This run uses the IHP SG13G2 PDK with a modified .lib file. The gates' delay, capacitance and power values were changed, so the results differ from those of the original IHP SG13G2. The other PDK files (.lef, .gds, wire RC) are unchanged.

File: src/rtl/rolha_supply_ctrl.sv
// Cork supply and sealing controller: saturating warehouse stock, bounded dispenser
// with manual or automatic batch refill, low-level flag and the sealing FSM with alarm.
module rolha_supply_ctrl #(
  parameter int W           = 8,
  parameter int DISP_MAX    = 10,
  parameter int REFILL_LOW  = 5,
  parameter int BATCH       = 5,
  parameter bit AUTO_REFILL = 1'b1
) (
  input  logic         clk,
  input  logic         reset,
  input  logic         load_stock,
  input  logic [W-1:0] qntsrolhas,
  input  logic         switch_add_rolha,
  input  logic         gar,
  input  logic         pos,
  output logic [W-1:0] estoque,
  output logic [W-1:0] rolha_disponivel,
  output logic         disp,
  output logic         add_rolha,
  output logic         rolha_low,
  output logic         ve,
  output logic         done,
  output logic         alarme
);

  typedef enum logic [2:0] {IDLE, SEAL, DONE, RELEASE, ALARM} state_e;

  localparam logic [W-1:0] DISP_MAX_W   = W'(DISP_MAX);
  localparam logic [W-1:0] REFILL_LOW_W = W'(REFILL_LOW);
  localparam logic [W-1:0] BATCH_W      = W'(BATCH);

  state_e       state_q, state_d;
  logic [W-1:0] stock_q, stock_d;
  logic [W-1:0] level_q, level_d;
  logic         disp_q;

  logic         req, xfer, level_nz;
  logic [W-1:0] room, n;
  logic [W:0]   stock_sum;

  assign rolha_low = (level_q <= REFILL_LOW_W);
  assign add_rolha = (stock_q == '0) && rolha_low;
  assign level_nz  = (level_q != '0);
  assign req       = switch_add_rolha || (AUTO_REFILL && rolha_low);
  assign xfer      = req && (stock_q != '0) && (level_q < DISP_MAX_W);

  // NOTE: every variable written here gets a default first, so no path can infer a latch.
  always_comb begin
    room = DISP_MAX_W - level_q;
    n    = BATCH_W;
    if (stock_q < n) n = stock_q;
    if (room < n)    n = room;

    // One extra bit holds the load overflow so saturation is applied after both terms.
    stock_sum = {1'b0, stock_q}
              - (xfer       ? {1'b0, n}          : '0)
              + (load_stock ? {1'b0, qntsrolhas} : '0);
    stock_d   = stock_sum[W] ? '1 : stock_sum[W-1:0];

    level_d   = level_q + (xfer ? n : '0) - W'(state_q == SEAL);
  end

  always_comb begin
    state_d = state_q;
    unique case (state_q)
      IDLE:    if (gar && pos) state_d = level_nz ? SEAL : ALARM;
      SEAL:    state_d = DONE;
      DONE:    state_d = RELEASE;
      RELEASE: if (!gar) state_d = IDLE;
      ALARM: begin
        if (gar && pos && level_nz) state_d = SEAL;
        else if (!gar)              state_d = IDLE;
      end
      default: state_d = IDLE;
    endcase
  end

  // NOTE: sequential state uses non-blocking assignments so all registers update together.
  always_ff @(posedge clk) begin
    if (reset) begin
      state_q <= IDLE;
      stock_q <= '0;
      level_q <= '0;
      disp_q  <= 1'b0;
    end else begin
      state_q <= state_d;
      stock_q <= stock_d;
      level_q <= level_d;
      disp_q  <= xfer;
    end
  end

  assign estoque          = stock_q;
  assign rolha_disponivel = level_q;
  assign disp             = disp_q;
  assign ve               = (state_q == SEAL);
  assign done             = (state_q == DONE);
  assign alarme           = (state_q == ALARM);

endmodule

File: config.mk
export PLATFORM = ihp-sg13g2
export DESIGN_NAME = rolha_supply_ctrl
export DESIGN_NICKNAME = d
export VERILOG_FILES = /design/src/rtl/rolha_supply_ctrl.sv
export SDC_FILE = /design/constraint.sdc
export NUM_CORES = 1
export LEC_CHECK = 0
export BUFFER_PORTS_ARGS = -buffer_cell sg13g2_buf_2
export CAP_MARGIN = 40
export CORE_ASPECT_RATIO = 0.6
export CORE_MARGIN = 20
export CORE_UTILIZATION = 50
export DETAILED_ROUTE_END_ITERATION = 12
export LIB_FILES = /design/modified/sg13g2_stdcell_typ_1p20V_25C.lib
export PLACE_DENSITY = 0.72
export SYNTH_ARGS = -nofsm -noshare
export SYNTH_HDL_FRONTEND = slang
export SYNTH_SLANG_ARGS = --single-unit
File: constraint.sdc
create_clock -name clk -period 3.2 [get_ports clk]
set_clock_uncertainty 0.1 [all_clocks]
set_input_delay 0.32 -clock clk [delete_from_list [all_inputs] [get_ports clk]]
set_output_delay 0.32 -clock clk [all_outputs]
set_load 0.05 [all_outputs]
File: ihp-sg13g2_excerpts/config.mk
# Some lines of ihp-sg13g2/config.mk
# The design's config.mk overrides what is set with ?=.
export DONT_USE_CELLS += \
sg13g2_lgcp_1 \
sg13g2_sighold \
sg13g2_slgcp_1 \
sg13g2_dfrbp_2
export IO_PLACER_V ?= Metal2
export IO_PLACER_H ?= Metal3
export MIN_ROUTING_LAYER    ?= Metal2
export MAX_ROUTING_LAYER    ?= Metal5
File: ihp-sg13g2_excerpts/tech.lef
# Some lines of ihp-sg13g2/lef/sg13g2_tech.lef
LAYER Metal2
  TYPE ROUTING ;
  DIRECTION VERTICAL ;
  PITCH 0.48 ;
  WIDTH 0.20 ;
END Metal2
LAYER Metal3
  TYPE ROUTING ;
  DIRECTION HORIZONTAL ;
  PITCH 0.42 ;
  WIDTH 0.20 ;
END Metal3
LAYER Metal4
  TYPE ROUTING ;
  DIRECTION VERTICAL ;
  PITCH 0.48 ;
  WIDTH 0.20 ;
END Metal4
LAYER Metal5
  TYPE ROUTING ;
  DIRECTION HORIZONTAL ;
  PITCH 0.42 ;
  WIDTH 0.20 ;
END Metal5
# Some lines of ihp-sg13g2/lef/sg13g2_stdcell.lef
SITE CoreSite
  CLASS CORE ;
  SIZE 0.48 BY 3.78 ;
END CoreSite
File: ihp-sg13g2_excerpts/setRC.tcl
# Some lines of ihp-sg13g2/setRC.tcl
# Resistance in kohm and capacitance in pF, per um of wire. Final timing uses extracted values instead.
set_layer_rc -layer Metal2 -resistance 2.53519E-03 -capacitance 1.69121E-04
set_layer_rc -layer Metal3 -resistance 1.54329E-03 -capacitance 1.82832E-04
set_layer_rc -layer Metal4 -resistance 6.31424E-04 -capacitance 1.66454E-04
set_layer_rc -layer Metal5 -resistance 6.84051E-04 -capacitance 8.57431E-05
set_wire_rc -signal -resistance 2.07259E-03 -capacitance 1.73072E-04
set_wire_rc -clock -resistance 2.48603E-03 -capacitance 1.44812E-04
File: ihp-sg13g2_excerpts/modified/cells.lib
/* Modified .lib (not the original IHP SG13G2 values) */
/* An excerpt, not the whole library; the values are the modified ones that the flow read. Cells:
   for some kinds of gate, the type with the most instances after synthesis of the first run. It
   also covers part of the worst setup path after synthesis of the first run. Delay tables are given
   for some arcs of that path, cut to the rows and columns near its slews and loads. Of an arc's
   conditions, only those that set its delay on the path are kept. The other tables are samples, cut
   to their first index points. Other cells, attributes and tables are omitted. */
/* /design/modified/sg13g2_stdcell_typ_1p20V_25C.lib (modified) */
library (sg13g2_stdcell_typ_1p20V_25C) {
  delay_model : table_lookup;
  capacitive_load_unit (1,pf);
  leakage_power_unit : "1pW";
  time_unit : "1ns";
  voltage_unit : "1V";
  nom_voltage : 1.2;
  power_lut_template (POWER_7x7ds1) {
    variable_1 : input_transition_time;
    variable_2 : total_output_net_capacitance;
  }
  lu_table_template (TIMING_DELAY_7x7ds1) {
    variable_1 : input_net_transition;
    variable_2 : total_output_net_capacitance;
  }
  power_lut_template (passive_POWER_7x1ds1) {
    variable_1 : input_transition_time;
  }
  cell (sg13g2_a21oi_1) {
    area : 9.072;
    cell_leakage_power : 92.7264;
    pin (Y) {
      direction : "output";
      function : "!((A1*A2)+B1)";
    }
    pin (A1) {
      direction : "input";
      capacitance : 0.00440032;
      rise_capacitance : 0.00435944;
      fall_capacitance : 0.0044412;
    }
    pin (A2) {
      direction : "input";
      capacitance : 0.00445226;
      rise_capacitance : 0.0045199;
      fall_capacitance : 0.00438461;
    }
    pin (B1) {
      direction : "input";
      capacitance : 0.0042023;
      rise_capacitance : 0.00430525;
      fall_capacitance : 0.00409937;
    }
  }
  cell (sg13g2_a21oi_2) {
    area : 14.5152;
    pin (Y) {
      direction : "output";
      function : "!((A1*A2)+B1)";
      timing () {
        related_pin : "A1";
        timing_sense : negative_unate;
        timing_type : combinational;
        cell_fall (TIMING_DELAY_7x7ds1) {
          index_1 ("0.0186, 0.0966");
          index_2 ("0.001, 0.0468");
          values ( \
            "0.0245443, 0.0908677", \
            "0.0433323, 0.119449" \
          );
        }
      }
    }
    pin (A1) {
      direction : "input";
      capacitance : 0.00848704;
      rise_capacitance : 0.00840684;
      fall_capacitance : 0.00856722;
    }
    pin (A2) {
      direction : "input";
      capacitance : 0.00887721;
      rise_capacitance : 0.00901019;
      fall_capacitance : 0.00874423;
    }
    pin (B1) {
      direction : "input";
      capacitance : 0.00823456;
      rise_capacitance : 0.00844121;
      fall_capacitance : 0.0080279;
    }
  }
  cell (sg13g2_and2_1) {
    area : 9.072;
    cell_leakage_power : 99.0792;
    pin (X) {
      direction : "output";
      function : "(A*B)";
      timing () {
        related_pin : "A";
        timing_sense : positive_unate;
        timing_type : combinational;
        cell_rise (TIMING_DELAY_7x7ds1) {
          index_1 ("0.0186, 0.0966");
          index_2 ("0.001, 0.0234");
          values ( \
            "0.0662975, 0.135082", \
            "0.0984872, 0.168245" \
          );
        }
      }
    }
    pin (A) {
      direction : "input";
      capacitance : 0.00287309;
      rise_capacitance : 0.00287514;
      fall_capacitance : 0.00287104;
    }
    pin (B) {
      direction : "input";
      capacitance : 0.00286582;
      rise_capacitance : 0.00292613;
      fall_capacitance : 0.0028055;
    }
  }
  cell (sg13g2_buf_1) {
    area : 7.2576;
    cell_leakage_power : 56.2617;
    pin (X) {
      direction : "output";
      function : "A";
    }
    pin (A) {
      direction : "input";
      capacitance : 0.00294241;
      rise_capacitance : 0.00298055;
      fall_capacitance : 0.00290427;
    }
  }
  cell (sg13g2_buf_4) {
    area : 14.5152;
    pin (X) {
      direction : "output";
      function : "A";
      timing () {
        related_pin : "A";
        timing_sense : positive_unate;
        timing_type : combinational;
        cell_fall (TIMING_DELAY_7x7ds1) {
          index_1 ("0.0186, 0.0966");
          index_2 ("0.001, 0.0936, 0.156");
          values ( \
            "0.0655668, 0.132978, 0.170162", \
            "0.104837, 0.173308, 0.210656" \
          );
        }
      }
    }
    pin (A) {
      direction : "input";
      capacitance : 0.00481279;
      rise_capacitance : 0.00501696;
      fall_capacitance : 0.00460864;
    }
  }
  cell (sg13g2_dfrbpq_1) {
    area : 48.9888;
    cell_leakage_power : 301.204;
    pin (Q) {
      direction : "output";
      function : "IQ";
      timing () {
        related_pin : "CLK";
        timing_sense : non_unate;
        timing_type : rising_edge;
        cell_rise (TIMING_DELAY_7x7ds1) {
          index_1 ("0.0186, 0.0966, 0.174");
          index_2 ("0.039, 0.0648, 0.108");
          values ( \
            "0.174816, 0.22225, 0.301147", \
            "0.200068, 0.247266, 0.326216", \
            "0.216923, 0.264114, 0.343039" \
          );
        }
      }
    }
    pin (CLK) {
      direction : "input";
      capacitance : 0.00307434;
      rise_capacitance : 0.00329598;
      fall_capacitance : 0.00281577;
      internal_power () {
        rise_power (passive_POWER_7x1ds1) {
          index_1 ("0.0186, 0.0966, 0.174");
          values ( \
            "0.00729089, 0.00703593, 0.00705335" \
          );
        }
      }
    }
    pin (D) {
      direction : "input";
      capacitance : 0.00157578;
      rise_capacitance : 0.00156458;
      fall_capacitance : 0.00158699;
    }
    pin (RESET_B) {
      direction : "input";
      capacitance : 0.00564619;
      rise_capacitance : 0.00565721;
      fall_capacitance : 0.005637;
    }
    ff (IQ,IQN) {
      clear : "RESET_B'";
      clocked_on : "CLK";
      next_state : "D";
    }
  }
  cell (sg13g2_inv_1) {
    area : 5.4432;
    cell_leakage_power : 52.9227;
    pin (Y) {
      direction : "output";
      function : "!(A)";
      timing () {
        related_pin : "A";
        timing_sense : negative_unate;
        timing_type : combinational;
        cell_rise (TIMING_DELAY_7x7ds1) {
          index_1 ("0.0186, 0.0966, 0.174");
          index_2 ("0.001, 0.0234, 0.039");
          values ( \
            "0.0222099, 0.0916887, 0.138388", \
            "0.0430201, 0.137569, 0.186129", \
            "0.053416, 0.173912, 0.228136" \
          );
        }
      }
    }
    pin (A) {
      direction : "input";
      capacitance : 0.0029248;
      rise_capacitance : 0.00297758;
      fall_capacitance : 0.00287202;
    }
  }
  cell (sg13g2_mux2_1) {
    area : 18.144;
    cell_leakage_power : 137.95;
    pin (X) {
      direction : "output";
      function : "(!S*A0)+(S*A1)";
      timing () {
        related_pin : "S";
        timing_sense : negative_unate;
        timing_type : combinational;
        when : "(A0 * !A1)";
        cell_fall (TIMING_DELAY_7x7ds1) {
          index_1 ("0.0186, 0.0966, 0.174");
          index_2 ("0.001, 0.0234, 0.039");
          values ( \
            "0.15524, 0.229246, 0.269708", \
            "0.192631, 0.266557, 0.307156", \
            "0.216458, 0.290251, 0.331017" \
          );
        }
      }
    }
    pin (A0) {
      direction : "input";
      capacitance : 0.0035313;
      rise_capacitance : 0.00358522;
      fall_capacitance : 0.00347736;
    }
    pin (A1) {
      direction : "input";
      capacitance : 0.00366345;
      rise_capacitance : 0.00371716;
      fall_capacitance : 0.00360975;
    }
    pin (S) {
      direction : "input";
      capacitance : 0.00641389;
      rise_capacitance : 0.00647267;
      fall_capacitance : 0.00635512;
    }
  }
  cell (sg13g2_nand2_1) {
    area : 7.2576;
    cell_leakage_power : 37.373;
    pin (Y) {
      direction : "output";
      function : "!(A*B)";
      timing () {
        related_pin : "A";
        timing_sense : negative_unate;
        timing_type : combinational;
        cell_fall (TIMING_DELAY_7x7ds1) {
          index_1 ("0.0186, 0.0966");
          index_2 ("0.001, 0.0234");
          values ( \
            "0.0337672, 0.139039", \
            "0.0592829, 0.185471" \
          );
        }
      }
    }
    pin (A) {
      direction : "input";
      capacitance : 0.00352083;
      rise_capacitance : 0.00357172;
      fall_capacitance : 0.00346995;
    }
    pin (B) {
      direction : "input";
      capacitance : 0.00363331;
      rise_capacitance : 0.00377716;
      fall_capacitance : 0.00348944;
    }
  }
  cell (sg13g2_nor2_1) {
    area : 7.2576;
    cell_leakage_power : 33.1694;
    pin (Y) {
      direction : "output";
      function : "!(A+B)";
    }
    pin (A) {
      direction : "input";
      capacitance : 0.00410492;
      rise_capacitance : 0.00406644;
      fall_capacitance : 0.00414339;
    }
    pin (B) {
      direction : "input";
      capacitance : 0.00394073;
      rise_capacitance : 0.00404024;
      fall_capacitance : 0.00384121;
    }
  }
  cell (sg13g2_nor4_2) {
    area : 21.7728;
    pin (Y) {
      direction : "output";
      function : "!(A+B+C+D)";
      timing () {
        related_pin : "C";
        timing_sense : negative_unate;
        timing_type : combinational;
        cell_rise (TIMING_DELAY_7x7ds1) {
          index_1 ("0.0186, 0.0966, 0.174");
          index_2 ("0.001, 0.0468, 0.078");
          values ( \
            "0.0759364, 0.3042, 0.457287", \
            "0.095587, 0.325882, 0.479432", \
            "0.108796, 0.346041, 0.499789" \
          );
        }
      }
    }
    pin (A) {
      direction : "input";
      capacitance : 0.00777449;
      rise_capacitance : 0.00768467;
      fall_capacitance : 0.00786429;
    }
    pin (B) {
      direction : "input";
      capacitance : 0.00771817;
      rise_capacitance : 0.00769474;
      fall_capacitance : 0.00774158;
    }
    pin (C) {
      direction : "input";
      capacitance : 0.00765728;
      rise_capacitance : 0.0076952;
      fall_capacitance : 0.00761936;
    }
    pin (D) {
      direction : "input";
      capacitance : 0.00747086;
      rise_capacitance : 0.00772022;
      fall_capacitance : 0.0072215;
    }
  }
  cell (sg13g2_o21ai_1) {
    area : 9.072;
    cell_leakage_power : 78.5168;
    pin (Y) {
      direction : "output";
      function : "!((A1+A2)*B1)";
      timing () {
        related_pin : "A2";
        timing_sense : negative_unate;
        timing_type : combinational;
        cell_rise (TIMING_DELAY_7x7ds1) {
          index_1 ("0.0186, 0.0966");
          index_2 ("0.001, 0.0234, 0.039");
          values ( \
            "0.0672564, 0.248819, 0.372296", \
            "0.101082, 0.289791, 0.413673" \
          );
        }
      }
      internal_power () {
        related_pin : "B1";
        rise_power (POWER_7x7ds1) {
          index_1 ("0.0186, 0.0966, 0.174");
          index_2 ("0.001, 0.0234");
          values ( \
            "0.00122556, 0.00159721", \
            "0.00111457, 0.0014264", \
            "0.00122187, 0.00132172" \
          );
        }
      }
    }
    pin (A1) {
      direction : "input";
      capacitance : 0.00498989;
      rise_capacitance : 0.00512699;
      fall_capacitance : 0.0048528;
    }
    pin (A2) {
      direction : "input";
      capacitance : 0.00494409;
      rise_capacitance : 0.00522076;
      fall_capacitance : 0.00466742;
    }
    pin (B1) {
      direction : "input";
      capacitance : 0.00475025;
      rise_capacitance : 0.00488344;
      fall_capacitance : 0.00461707;
    }
  }
  cell (sg13g2_or3_1) {
    area : 12.7008;
    cell_leakage_power : 102.415;
    pin (X) {
      direction : "output";
      function : "(A+B+C)";
    }
    pin (A) {
      direction : "input";
      capacitance : 0.00298336;
      rise_capacitance : 0.00299553;
      fall_capacitance : 0.00297121;
    }
    pin (B) {
      direction : "input";
      capacitance : 0.00290677;
      rise_capacitance : 0.00294904;
      fall_capacitance : 0.00286451;
    }
    pin (C) {
      direction : "input";
      capacitance : 0.00276354;
      rise_capacitance : 0.0028743;
      fall_capacitance : 0.0026528;
    }
  }
  cell (sg13g2_or4_1) {
    area : 14.5152;
    pin (X) {
      direction : "output";
      function : "(A+B+C+D)";
      timing () {
        related_pin : "D";
        timing_sense : positive_unate;
        timing_type : combinational;
        cell_fall (TIMING_DELAY_7x7ds1) {
          index_1 ("0.0186, 0.0966, 0.174");
          index_2 ("0.001, 0.0234");
          values ( \
            "0.123831, 0.200146", \
            "0.146587, 0.223214", \
            "0.167682, 0.24466" \
          );
        }
      }
    }
    pin (A) {
      direction : "input";
      capacitance : 0.00297603;
      rise_capacitance : 0.00299117;
      fall_capacitance : 0.00296088;
    }
    pin (B) {
      direction : "input";
      capacitance : 0.00287172;
      rise_capacitance : 0.00291209;
      fall_capacitance : 0.00283137;
    }
    pin (C) {
      direction : "input";
      capacitance : 0.00283405;
      rise_capacitance : 0.00289268;
      fall_capacitance : 0.00277543;
    }
    pin (D) {
      direction : "input";
      capacitance : 0.00273963;
      rise_capacitance : 0.00285956;
      fall_capacitance : 0.00261971;
    }
  }
  cell (sg13g2_tiehi) {
    area : 7.2576;
    cell_leakage_power : 30.1944;
    pin (L_HI) {
      direction : "output";
      function : "1";
    }
  }
  cell (sg13g2_xnor2_1) {
    area : 14.5152;
    cell_leakage_power : 155.814;
    pin (Y) {
      direction : "output";
      function : "!(A^B)";
      timing () {
        related_pin : "A";
        timing_sense : non_unate;
        timing_type : combinational;
        cell_rise (TIMING_DELAY_7x7ds1) {
          index_1 ("0.0186, 0.0966");
          index_2 ("0.001, 0.0234");
          values ( \
            "0.0451488, 0.154724", \
            "0.0680084, 0.181424" \
          );
        }
      }
      internal_power () {
        related_pin : "B";
        rise_power (POWER_7x7ds1) {
          index_1 ("0.0186, 0.0966, 0.174");
          index_2 ("0.001, 0.0234");
          values ( \
            "0.00588645, 0.00586198", \
            "0.00563693, 0.00575359", \
            "0.00564106, 0.0057639" \
          );
        }
      }
    }
    pin (A) {
      direction : "input";
      capacitance : 0.00713967;
      rise_capacitance : 0.00718182;
      fall_capacitance : 0.00709752;
    }
    pin (B) {
      direction : "input";
      capacitance : 0.00646215;
      rise_capacitance : 0.0064892;
      fall_capacitance : 0.0064351;
    }
  }
}
(results with the modified .lib)
After elaboration in Yosys (flattened, before gate mapping)
Index checks and enable logic that the tools add are counted.
Word-level totals
  bits in registers: 20
  logic and storage cells: 39
  input bits: 14
  output and inout port bits: 22
Cells by class
  reduce and logical (&&, ||, !) cells: 10
  $lt $le $gt $ge: 4
  add/subtract/negate cells: 5
  muxes and demuxes: 11
  equal/unequal tests: 5
Operators by type and width (number)
  two-way mux 8 bit: 6
  nonzero test 8 bit: 2
  case mux 3 bit (5 select lines): 1
  two-way mux 3 bit: 4
  adder 9 x 8 -> 9 bit: 1
  subtractor 8 x 8 -> 9 bit: 1
  adder 8 bit: 1
  <= comparator 8 x 3 -> 1 bit (second input constant): 1
  logical NOT 8 bit: 1
  < comparator 8 x 3 -> 1 bit (second input constant): 1
  < comparator 8 x 4 -> 1 bit (second input constant): 1
  < comparator 8 bit: 1
  subtractor 4 x 8 -> 8 bit (first input constant): 1
  subtractor 8 x 1 -> 8 bit: 1
  == test 3 x 2 -> 1 bit (second input constant): 2
  logical AND 1 bit: 5
  == test 3 x 1 -> 1 bit (second input constant): 1
  == test 3 bit (second input constant): 1
  logical NOT 3 bit: 1
  inequality test 2 bit (second input constant): 1
  logical OR 1 bit: 1

Depth between registers and ports, before layout
Gate-level depths: netlist of the first run.
  depth after elaboration: 8
  depth in mapped cells: 15

Worst setup path before layout of the first run
Ideal clock, no wire load.
  kind: register -> register
  start: register level_q[1], in the netlist rolha_disponivel[1]
  end: register stock_q[7], in the netlist estoque[7]
  stages on the path, launching flop included: 16
  required time: 3.000 ns
  slack: 0.654 ns
  library setup time: 0.100 ns
  arrival: 2.346 ns
  path through: dfrbpq_1 buf_4 nand2_1 a221oi_1 o21ai_1 a21oi_1 mux2_1 buf_4 nand2b_2 a221oi_1 nor4_2 buf_8 a21oi_2 or4_1 o21ai_1 nand3_1
On the way
  word-level cells in the longest chain between the ends: 8
  elaborated cells on any way between the ends: 12
  those cells by class: add/sub: 3; order compare: 3; mux: 3; reduce/logical: 3
Ends and longest elaborated chain
  from (decl): RTL line 35  | logic [W-1:0] level_q, level_d;
  from (signal assigned): RTL line 89  | level_q <= level_d;
  parallel branches: the longest is 4 deep, another holds subtractor 4 x 8 -> 8 bit
  two-way mux 8 bit *: RTL line 57  | - (xfer ? {1'b0, n} : '0)
  subtractor 8 x 8 -> 9 bit *: RTL line 57
  adder 9 x 8 -> 9 bit *: RTL line 58  | + (load_stock ? {1'b0, qntsrolhas} : '0);
  two-way mux 8 bit *: RTL line 59  | stock_d = stock_sum[W] ? '1 : stock_sum[W-1:0];
  to (signal assigned): RTL line 88  | stock_q <= stock_d;
  to (decl): RTL line 34  | logic [W-1:0] stock_q, stock_d;
Mark *: on every way between the ends.
A chain may end at the register's enable or synchronous reset.

Worst setup path in the final report of the first run
  start: register level_q[1], in the netlist rolha_disponivel[1]
  end: register stock_q[2], in the netlist estoque[2]
The elaborated chain is that of the path after synthesis.

Cells and area after synthesis of the first run, for the excerpt's cell types
Cells by type
  nor2_1: number 31, area of all instances 225.0 um^2
  o21ai_1: number 26, area of all instances 235.9 um^2
  a21oi_1: number 25, area of all instances 226.8 um^2
  nand2_1: number 25, area of all instances 181.4 um^2
  xnor2_1: number 23, area of all instances 333.8 um^2
  dfrbpq_1: number 20, area of all instances 979.8 um^2
  inv_1: number 16, area of all instances 87.1 um^2
  and2_1: number 9, area of all instances 81.6 um^2
  mux2_1: number 6, area of all instances 108.9 um^2
  buf_1: number 6, area of all instances 43.5 um^2
  buf_4: number 5, area of all instances 72.6 um^2
  or3_1: number 4, area of all instances 50.8 um^2
  or4_1: number 3, area of all instances 43.5 um^2
  nor4_2: number 2, area of all instances 43.5 um^2
  a21oi_2: number 1, area of all instances 14.5 um^2
  tiehi: number 1, area of all instances 7.3 um^2
  types not in the excerpt (17): number 88, area of all instances 995.9 um^2
  all cells: number 291, area of all instances 3732.0 um^2

Slew, load and delay along the worst setup path after synthesis of the first run
Ideal clock, no wire load.
Start of the path
  kind: register -> register
  launch clock arrival: 0.0000 ns
Arcs
  dfrbpq_1: timing arc CLK to Q, edge in and out rise to rise, input slew 0.0000 ns, fanout 8, load 0.0759 pF, arc delay 0.2366 ns
  buf_4: timing arc A to X, edge in and out rise to rise, input slew 0.2069 ns, fanout 10, load 0.0444 pF, arc delay 0.1985 ns
  nand2_1: timing arc A to Y, edge in and out rise to fall, input slew 0.0701 ns, fanout 1, load 0.0043 pF, arc delay 0.0681 ns
  a221oi_1: timing arc B1 to Y, edge in and out fall to rise, input slew 0.0658 ns, fanout 1, load 0.0052 pF, arc delay 0.1018 ns
  o21ai_1: timing arc A2 to Y, edge in and out rise to fall, input slew 0.0946 ns, fanout 3, load 0.0119 pF, arc delay 0.1305 ns
  a21oi_1: timing arc B1 to Y, edge in and out fall to rise, input slew 0.1173 ns, fanout 3, load 0.0147 pF, arc delay 0.1126 ns
  mux2_1: timing arc S to X, edge in and out rise to fall, input slew 0.1066 ns, fanout 1, load 0.0046 pF, arc delay 0.2076 ns
  buf_4: timing arc A to X, edge in and out fall to fall, input slew 0.0452 ns, fanout 7, load 0.0403 pF, arc delay 0.1077 ns
  nand2b_2: timing arc B to Y, edge in and out fall to rise, input slew 0.0479 ns, fanout 4, load 0.0164 pF, arc delay 0.0588 ns
  a221oi_1: timing arc B2 to Y, edge in and out rise to fall, input slew 0.0588 ns, fanout 1, load 0.0076 pF, arc delay 0.0643 ns
  nor4_2: timing arc C to Y, edge in and out fall to rise, input slew 0.0687 ns, fanout 3, load 0.0202 pF, arc delay 0.1849 ns
  buf_8: timing arc A to X, edge in and out rise to rise, input slew 0.1913 ns, fanout 10, load 0.0484 pF, arc delay 0.1488 ns
  a21oi_2: timing arc A1 to Y, edge in and out rise to fall, input slew 0.0466 ns, fanout 1, load 0.0026 pF, arc delay 0.0338 ns
  or4_1: timing arc D to X, edge in and out fall to fall, input slew 0.0289 ns, fanout 2, load 0.0119 pF, arc delay 0.1639 ns
  o21ai_1: timing arc A2 to Y, edge in and out fall to rise, input slew 0.0620 ns, fanout 8, load 0.0377 pF, arc delay 0.3853 ns
  nand3_1: timing arc A to Y, edge in and out rise to fall, input slew 0.4581 ns, fanout 1, load 0.0016 pF, arc delay 0.1429 ns
At the end point
  arrival: 2.3461 ns
  required time: 2.9996 ns
  slack: 0.6536 ns

(results with the modified .lib)
==> metrics.csv, run 1 <==
stage;metric;value;unit
cts;CTS tree;built;
final_layout;commonest non-fill, non-tap cell in the layout;buf_2;
synthesis;Most used DFF post-synth;dfrbpq_1;
drt;ANT nets after route;0;
timing;Setup TNS;0;ps
cts;Resized cells post-CTS;0;
final_layout;n_diodes;0;
timing;final hold violations;0;
cts;H-tree levels;2;
critical_path;worst setup path category;flip-flop to flip-flop;
cts;Worst-Skew Late Latency;210;ps
final_layout;Final nets;371;
drt;via count;2132;
critical_path;end point of the critical path;estoque[2];
timing;Final Max Tran Viols;0;
power_and_ir_drop;Pwr Density;481.1;mW/mm^2
synthesis;Yosys cell types;33;
timing;Slew @ Worst Pin;346.3;ps
power_and_ir_drop;total power;2042;uW
critical_path;Worst Path Max Fanout;8;
cts;post-CTS setup repair buffer count;0;
cts;hold_buf cts;0;
synthesis;post-synthesis sequential area ratio;26.25;%
cts;# clock sinks;20;
floorplanning;Die H;106.9;um
synthesis;area fraction of the dominant cell type after synthesis;26.25;%
synthesis;Mean Syn Cell Area;12.83;sq um
placed_design;Port Buffers;35;
grt;vias in the first global route;2224;
drt;DRC violations left;0;
critical_path;nature of the critical path endpoint;flip-flop;
placed_design;hpwl dp;6569;um
timing;fmax;348.9;MHz
final_layout;most frequent cells in the layout;buf_2, nor2_1, o21ai_1;
floorplanning;Site Rows;16;
grt;Tot GR Track Use;6.903;%
timing;Final period util;89.57;%
placed_design;placed cells;350;
floorplanning;core area;0.006735;sq mm
synthesis;area leader, netlist;dfrbpq_1;
timing;relative slew slack;86.19;%
placed_design;placed cell areas;0.004171;sq mm
critical_path;setup slack, reg-to-reg;330;ps
synthesis;top post-synthesis cells by area;dfrbpq_1, xnor2_1, o21ai_1, a21oi_1, nor2_1;
timing;min Tclk post-route;2866;ps
cts;Clock transition at path regs;50;ps
final_layout;share of layout cells above drive strength 1;12.96;%
critical_path;CP cell instances;buf_1 -> and3_1 -> mux2_1 -> o21ai_1 -> a21oi_1 -> mux2_1 -> nand2b_2 -> a221oi_1 -> nor4_2 -> a22oi_1 -> or4_1 -> o21ai_1 -> buf_1 -> o21ai_1;
timing;max-fanout violation count;0;
final_layout;Area Overhead vs Synth;13.71;%
grt;initial antenna violation count;0;
critical_path;Crit-path slowest cell;mux2_1;
critical_path;Reg2Reg Depth;14;
grt;largest net degree at the start of global routing;9;
final_layout;area of the multi-input gates;0.002511;sq mm
critical_path;Buf/Inv on CP;2;
critical_path;Worst Setup SP;rolha_disponivel[1];
floorplanning;Tap Cells;0;
floorplanning;I/O pin total;36;
placed_design;GP Congestion;0.5126;
cts;root buf cell;buf_4;
worst_hold_path;worst min path class;flip-flop to flip-flop;
critical_path;reg2reg end;estoque[2];
critical_path;CP startpoint kind;flip-flop;
final_layout;fin cells;355;
final_layout;Register Area;979.8;sq um
final_layout;Filler cells;392;
run_status;status;completed;
critical_path;CP Data Required Time;3230;ps
drt;routed len/inst;22.44;um
drt;drt first pass iters;4;
cts;total CTS buffers;5;
job;Max-Cap Viols;0;
timing;hold_ws;158.8;ps
critical_path;Levels on crit path;14;
cts;clock tree buffer depth;2;
synthesis;Cell Area, Synth;0.003732;sq mm
power_and_ir_drop;LEAKAGE;0.09341;uW
floorplanning;Die W;151.5;um
critical_path;Largest delay share family, worst path;compound AO/OA/AOI/OAI gates;
drt;Vias/cell;6.006;
floorplanning;Die ar.;0.01620;sq mm
timing;final setup vio count;0;
grt;first-pass GRT wire length;12950;um
timing;RSZ-0062 raised after global routing;no;
drt;Total Wirelength;7965;um
critical_path;Worst R2R Start;rolha_disponivel[1];
synthesis;yosys warns;1;
drt;Iteration-0 DRC Markers;118;
synthesis;Post-Syn Instances;291;
grt;global route total overflow;0;
critical_path;critical path's most frequent cell;o21ai_1;
critical_path;CP arrival;2890;ps
power_and_ir_drop;Worst VDD drop;3.622;mV
floorplanning;Initial Util;55.41;%
critical_path;Largest stage delay, worst path;340;ps
final_layout;Design Area, Final;0.004244;sq mm
synthesis;Synth Register Bits;20;
Yosys cell counts, drive strengths merged, types with 6 or more instances:
cell / instances
nor2: 31
xor2: 8
a21oi: 26
nand3: 17
buf: 12
a21o: 7
nand2: 25
a221oi: 11
and2: 9
a22oi: 6
nor3: 10
nand2b: 7
mux2: 6
xnor2: 23
inv: 17
o21ai: 26
nor4: 6
dfrbpq: 20
nor2b: 6
cell families (layout without fill, tap and decap cells):
| kind of cell | count (synthesis) | count (layout) | share of synthesized area [%] |
|---|---|---|---|
| flops | 20 | 20 | 26.25 |
| buf+inv | 29 | 74 | 6.272 |
| mux | 6 | 6 | 2.917 |
| simple gates | 128 | 128 | 31.12 |
| compound gates | 76 | 76 | 21.19 |
| other cells | 1 | 20 | 0.1945 |
| xor+xnor | 31 | 31 | 12.06 |
worst min-delay path by stage:
stage                        start             endpoint  slack [ps]  cells past startpoint
6_report       rolha_disponivel[7]  rolha_disponivel[7]         160                      2
2_1_floorplan           state_q[2]           state_q[1]         120                      1
5_1_grt                 state_q[2]           state_q[1]         170                      1
3_3_place_gp   rolha_disponivel[6]  rolha_disponivel[6]         150                      2
3_5_place_dp            state_q[2]           state_q[1]         150                      1
4_1_cts        rolha_disponivel[7]  rolha_disponivel[7]         160                      2
worst reg2reg max path: stages, from the launching register on:
cell and delay (ps):
dfrbpq_1 150, buf_1 200, and3_1 170, mux2_1 140, o21ai_1 160, a21oi_1 160, mux2_1 340, nand2b_2 110
a221oi_1 70, nor4_2 290, a22oi_1 100, or4_1 230, o21ai_1 220, buf_1 230, o21ai_1 100
stage by stage:
| step | setup slack [ps] | utilization, % |
|---|---|---|
| floorplan | 653.5 | - |
| CTS | 359.4 | 63.01 |
| finish | 333.9 | 63.01 |
| global placement | 478.2 | 61.93 |
| detailed placement | 318.5 | 61.93 |
| global route | 123.6 | 63.01 |
flip-flops by register name, indices dropped and copies added, names as in the netlist:
| register | cells |
|---|---|
| state_q | 3 |
| estoque | 8 |
| disp | 1 |
| rolha_disponivel | 8 |
report_power, final:
part | switching (uW) | internal, uW
Combinational | 1050 | 464
Clock | 64.5 | 56.4
Sequential | 89.3 | 319
final cells by class:
class	instances	share of cell area [%]
sequential	20	23.09
tie	20	3.420
multi-input combinational	241	59.17
inverter	17	2.223
clock buffer	5	1.710
timing repair buffer	52	10.39
metal layers:
metal,track usage (%),wire length [um],vias up
Metal1,-,-,1147
Metal3,12.50,4112,38
Metal4,0,144,0
Metal2,15.52,3708,947
Metal5,0,0,-
(Power assumes the default switching activity.)
==> run 2: changes to the inputs <==
--- a/config.mk
+++ b/config.mk
@@ -5,14 +5,14 @@
 export SDC_FILE = /design/constraint.sdc
 export NUM_CORES = 1
 export LEC_CHECK = 0
+export ABC_AREA = 1
 export BUFFER_PORTS_ARGS = -buffer_cell sg13g2_buf_2
 export CAP_MARGIN = 40
-export CORE_ASPECT_RATIO = 0.6
 export CORE_MARGIN = 20
 export CORE_UTILIZATION = 50
 export DETAILED_ROUTE_END_ITERATION = 12
 export LIB_FILES = /design/modified/sg13g2_stdcell_typ_1p20V_25C.lib
-export PLACE_DENSITY = 0.72
+export PLACE_DENSITY = 0.74
 export SYNTH_ARGS = -nofsm -noshare
 export SYNTH_HDL_FRONTEND = slang
 export SYNTH_SLANG_ARGS = --single-unit
(results with the modified .lib)
==> run 2 against run 1 <==
Compared with the run above: clock power hardly changed; first-iteration DRC count is 56% lower; highest routed layer unchanged; maximum frequency increased by 21%; global-route usage fell by 1.1 points; final cell count decreased by 9.6%; routed wire length down 26%; sequential share of layout area grew 3.3 points; die area down 11%; utilization fell by 0.98 points; via count decreased by 22%; register-to-register slack gained 490 ps.
==> metrics.csv, run 2 <==
stage;metric;value;unit
placed_design;placed cells;316;
drt;routed len/inst;18.32;um
timing;RSZ-0062 raised after global routing;no;
synthesis;area leader, netlist;dfrbpq_1;
worst_hold_path;worst min path class;input port to flip-flop;
floorplanning;Initial Util;53.21;%
drt;Metal3 WL;2490;um
worst_hold_path;hold path endpoint;state_q[2];
placed_design;GP Congestion;0.5148;
critical_path;Largest stage delay, worst path;380;ps
floorplanning;Die H;119.8;um
synthesis;Post-synth top cells;nor2_1, a21oi_1, inv_1;
final_layout;most frequent cells in the layout;nor2_1, buf_2, a21oi_1;
timing;max-fanout violation count;0;
final_layout;fin cells;321;
final_layout;Final nets;337;
critical_path;CP cell instances;nor2_2 -> nand2_2 -> nor2_2 -> nand2_2 -> a21oi_1 -> nand2_2 -> and2_1 -> o21ai_1 -> xnor2_1 -> nor2_2 -> a21oi_2 -> nor2b_1 -> nor2b_2 -> nor2b_2 -> nor2b_2 -> nor2b_2 -> nor2b_2 -> a21oi_2 -> a21oi_2 -> nor2b_2 -> nor2b_1 -> nor2_1;
floorplanning;Die ar.;0.01436;sq mm
critical_path;Reg2Reg Depth;22;
synthesis;area fraction of the dominant cell type after synthesis;30.75;%
grt;largest net degree at the start of global routing;9;
drt;via count;1671;
grt;Tot GR Track Use;5.845;%
power_and_ir_drop;LEAKAGE;0.08374;uW
final_layout;Area Overhead vs Synth;16.57;%
synthesis;Most used DFF post-synth;dfrbpq_1;
floorplanning;Tap Cells;0;
critical_path;CP startpoint kind;flip-flop;
worst_hold_path;hold_sp;pos;
synthesis;most frequent cell after synthesis;nor2_1;
grt;first-pass GRT wire length;9280;um
timing;final worst slack;826.8;ps
drt;Routed Metal4 length;50;um
drt;Vias/cell;5.206;
cts;root buf cell;buf_4;
timing;Slew @ Worst Pin;450.7;ps
timing;relative slew slack;82.03;%
synthesis;post-synthesis xor/xnor area fraction;11.85;%
critical_path;Crit-path slowest cell;o21ai_1;
drt;drt first pass iters;4;
timing;final setup vio count;0;
floorplanning;Site Rows;20;
cts;# clock sinks;20;
drt;ANT nets after route;0;
power_and_ir_drop;Pwr Density;509.3;mW/mm^2
critical_path;Worst R2R Start;estoque[5];
drt;Total Wirelength;5882;um
timing;hold_ws;132.7;ps
timing;final hold violations;0;
drt;DRC violations left;0;
grt;vias in the first global route;1631;
timing;Final Max Tran Viols;0;
grt;global route total overflow;0;
cts;total CTS buffers;5;
synthesis;post-synthesis simple-gate area fraction;37.24;%
critical_path;setup slack, reg-to-reg;830;ps
critical_path;worst setup path category;flip-flop to flip-flop;
run_status;status;completed;
cts;Resized cells post-CTS;0;
final_layout;n_diodes;0;
floorplanning;Die W;119.8;um
synthesis;Cell Area, Synth;0.003186;sq mm
cts;post-CTS setup repair buffer count;0;
critical_path;CP arrival;2410;ps
cts;H-tree levels;2;
synthesis;Synth Register Bits;20;
synthesis;Post-Syn Instances;262;
critical_path;nature of the critical path endpoint;flip-flop;
critical_path;critical path's most frequent cell;nor2b_2;
critical_path;Worst Path Max Fanout;8;
final_layout;Filler cells;356;
cts;CTS tree;built;
timing;Final period util;74.16;%
synthesis;post-synthesis mux area share;0;%
drt;WL Metal2;3340;um
placed_design;Setup WS pre-CTS;870.6;ps
synthesis;post-synthesis sequential area ratio;30.75;%
floorplanning;core area;0.005988;sq mm
final_layout;final core occ;62.03;%
final_layout;share of layout cells above drive strength 1;20.87;%
cts;Clock transition at path regs;50;ps
cts;clock tree buffer depth;2;
timing;fmax;421.4;MHz
grt;initial antenna violation count;0;
timing;min Tclk post-route;2373;ps
cts;hold_buf cts;0;
synthesis;Mean Syn Cell Area;12.16;sq um
synthesis;top post-synthesis cells by area;dfrbpq_1, a21oi_1, nor2_1, xnor2_1, nor2b_1;
placed_design;hpwl dp;4867;um
placed_design;Port Buffers;35;
power_and_ir_drop;Worst VDD drop;3.422;mV
critical_path;CP Data Required Time;3230;ps
drt;Iteration-0 DRC Markers;52;
synthesis;yosys warns;1;
job;Max-Cap Viols;0;
synthesis;compound-cell area share of the yosys netlist;13.44;%
synthesis;largest family of logic cells by synthesized area;simple AND/OR/NAND/NOR gates;
synthesis;Yosys cell types;25;
final_layout;commonest non-fill, non-tap cell in the layout;nor2_1;
timing;Setup TNS;0;ps
floorplanning;I/O pin total;36;
critical_path;reg2reg end;estoque[1];
worst_hold_path;hold depth;2;
cts;Worst-Skew Late Latency;210;ps
==> run 2: logic make-up (layout without fill, tap and decap cells) <==
family / Yosys count / after routing
DFF: 20 / 20
xor gates and xnor gates: 26 / 26
buffers and inverters: 36 / 76
and+or+nand+nor: 136 / 136
AOI/OAI and AO/OA: 43 / 43
other: 1 / 20
==> run 2: metal layers <==
metal | share of wire, % | vias up | GRT usage, %
Metal3 | 42 | 16 | 8.672
Metal4 | 0.85 | 0 | 0
Metal2 | 57 | 717 | 15.62
Metal5 | 0 | - | 0
Metal1 | - | 938 | -
==> run 2: how the worst max path moves through the flow <==
stage,start,to,slack [ps],depth (start not counted)
global route,rolha_disponivel[4],estoque[7],630,25
CTS,estoque[5],estoque[1],840,22
floorplan,rolha_disponivel[4],estoque[0],960,24
finish,estoque[5],estoque[1],830,22
detailed placement,estoque[5],estoque[1],870,22
global placement,rolha_disponivel[4],estoque[7],930,25
==> run 2: where the power goes <==
group / total (uW) / switching (uW) / internal (uW)
registers: 415 / 89.3 / 326
clock network: 124 / 67.7 / 56.5
logic: 1350 / 891 / 461
==> run 2: metrics by stage <==
| stage | cell area (sq um) | total power [uW] |
|---|---|---|
| global route | 3714 | 2042 |
| floorplan | 3324 | 1520 |
| CTS | 3714 | 1900 |
| detailed placement | 3642 | 1769 |
| global placement | 3642 | 1757 |
| finish | 3714 | 1892 |
==> run 2: layout make-up <==
cell class	count	area, sq um	share of cell area, %
clock buffer	5	72.58	1.954
sequential	20	979.8	26.38
tie	20	145.2	3.908
inverter	33	185.1	4.983
timing repair buffer	38	339.3	9.135
multi-input combinational	205	1992	53.64
==> run 2: worst max-delay path, delay by kind of cell (launching register included) <==
family	cells	cell delay, ps
simple gates	16	1210
compound gates	5	650
flops	1	150
xor+xnor	1	190
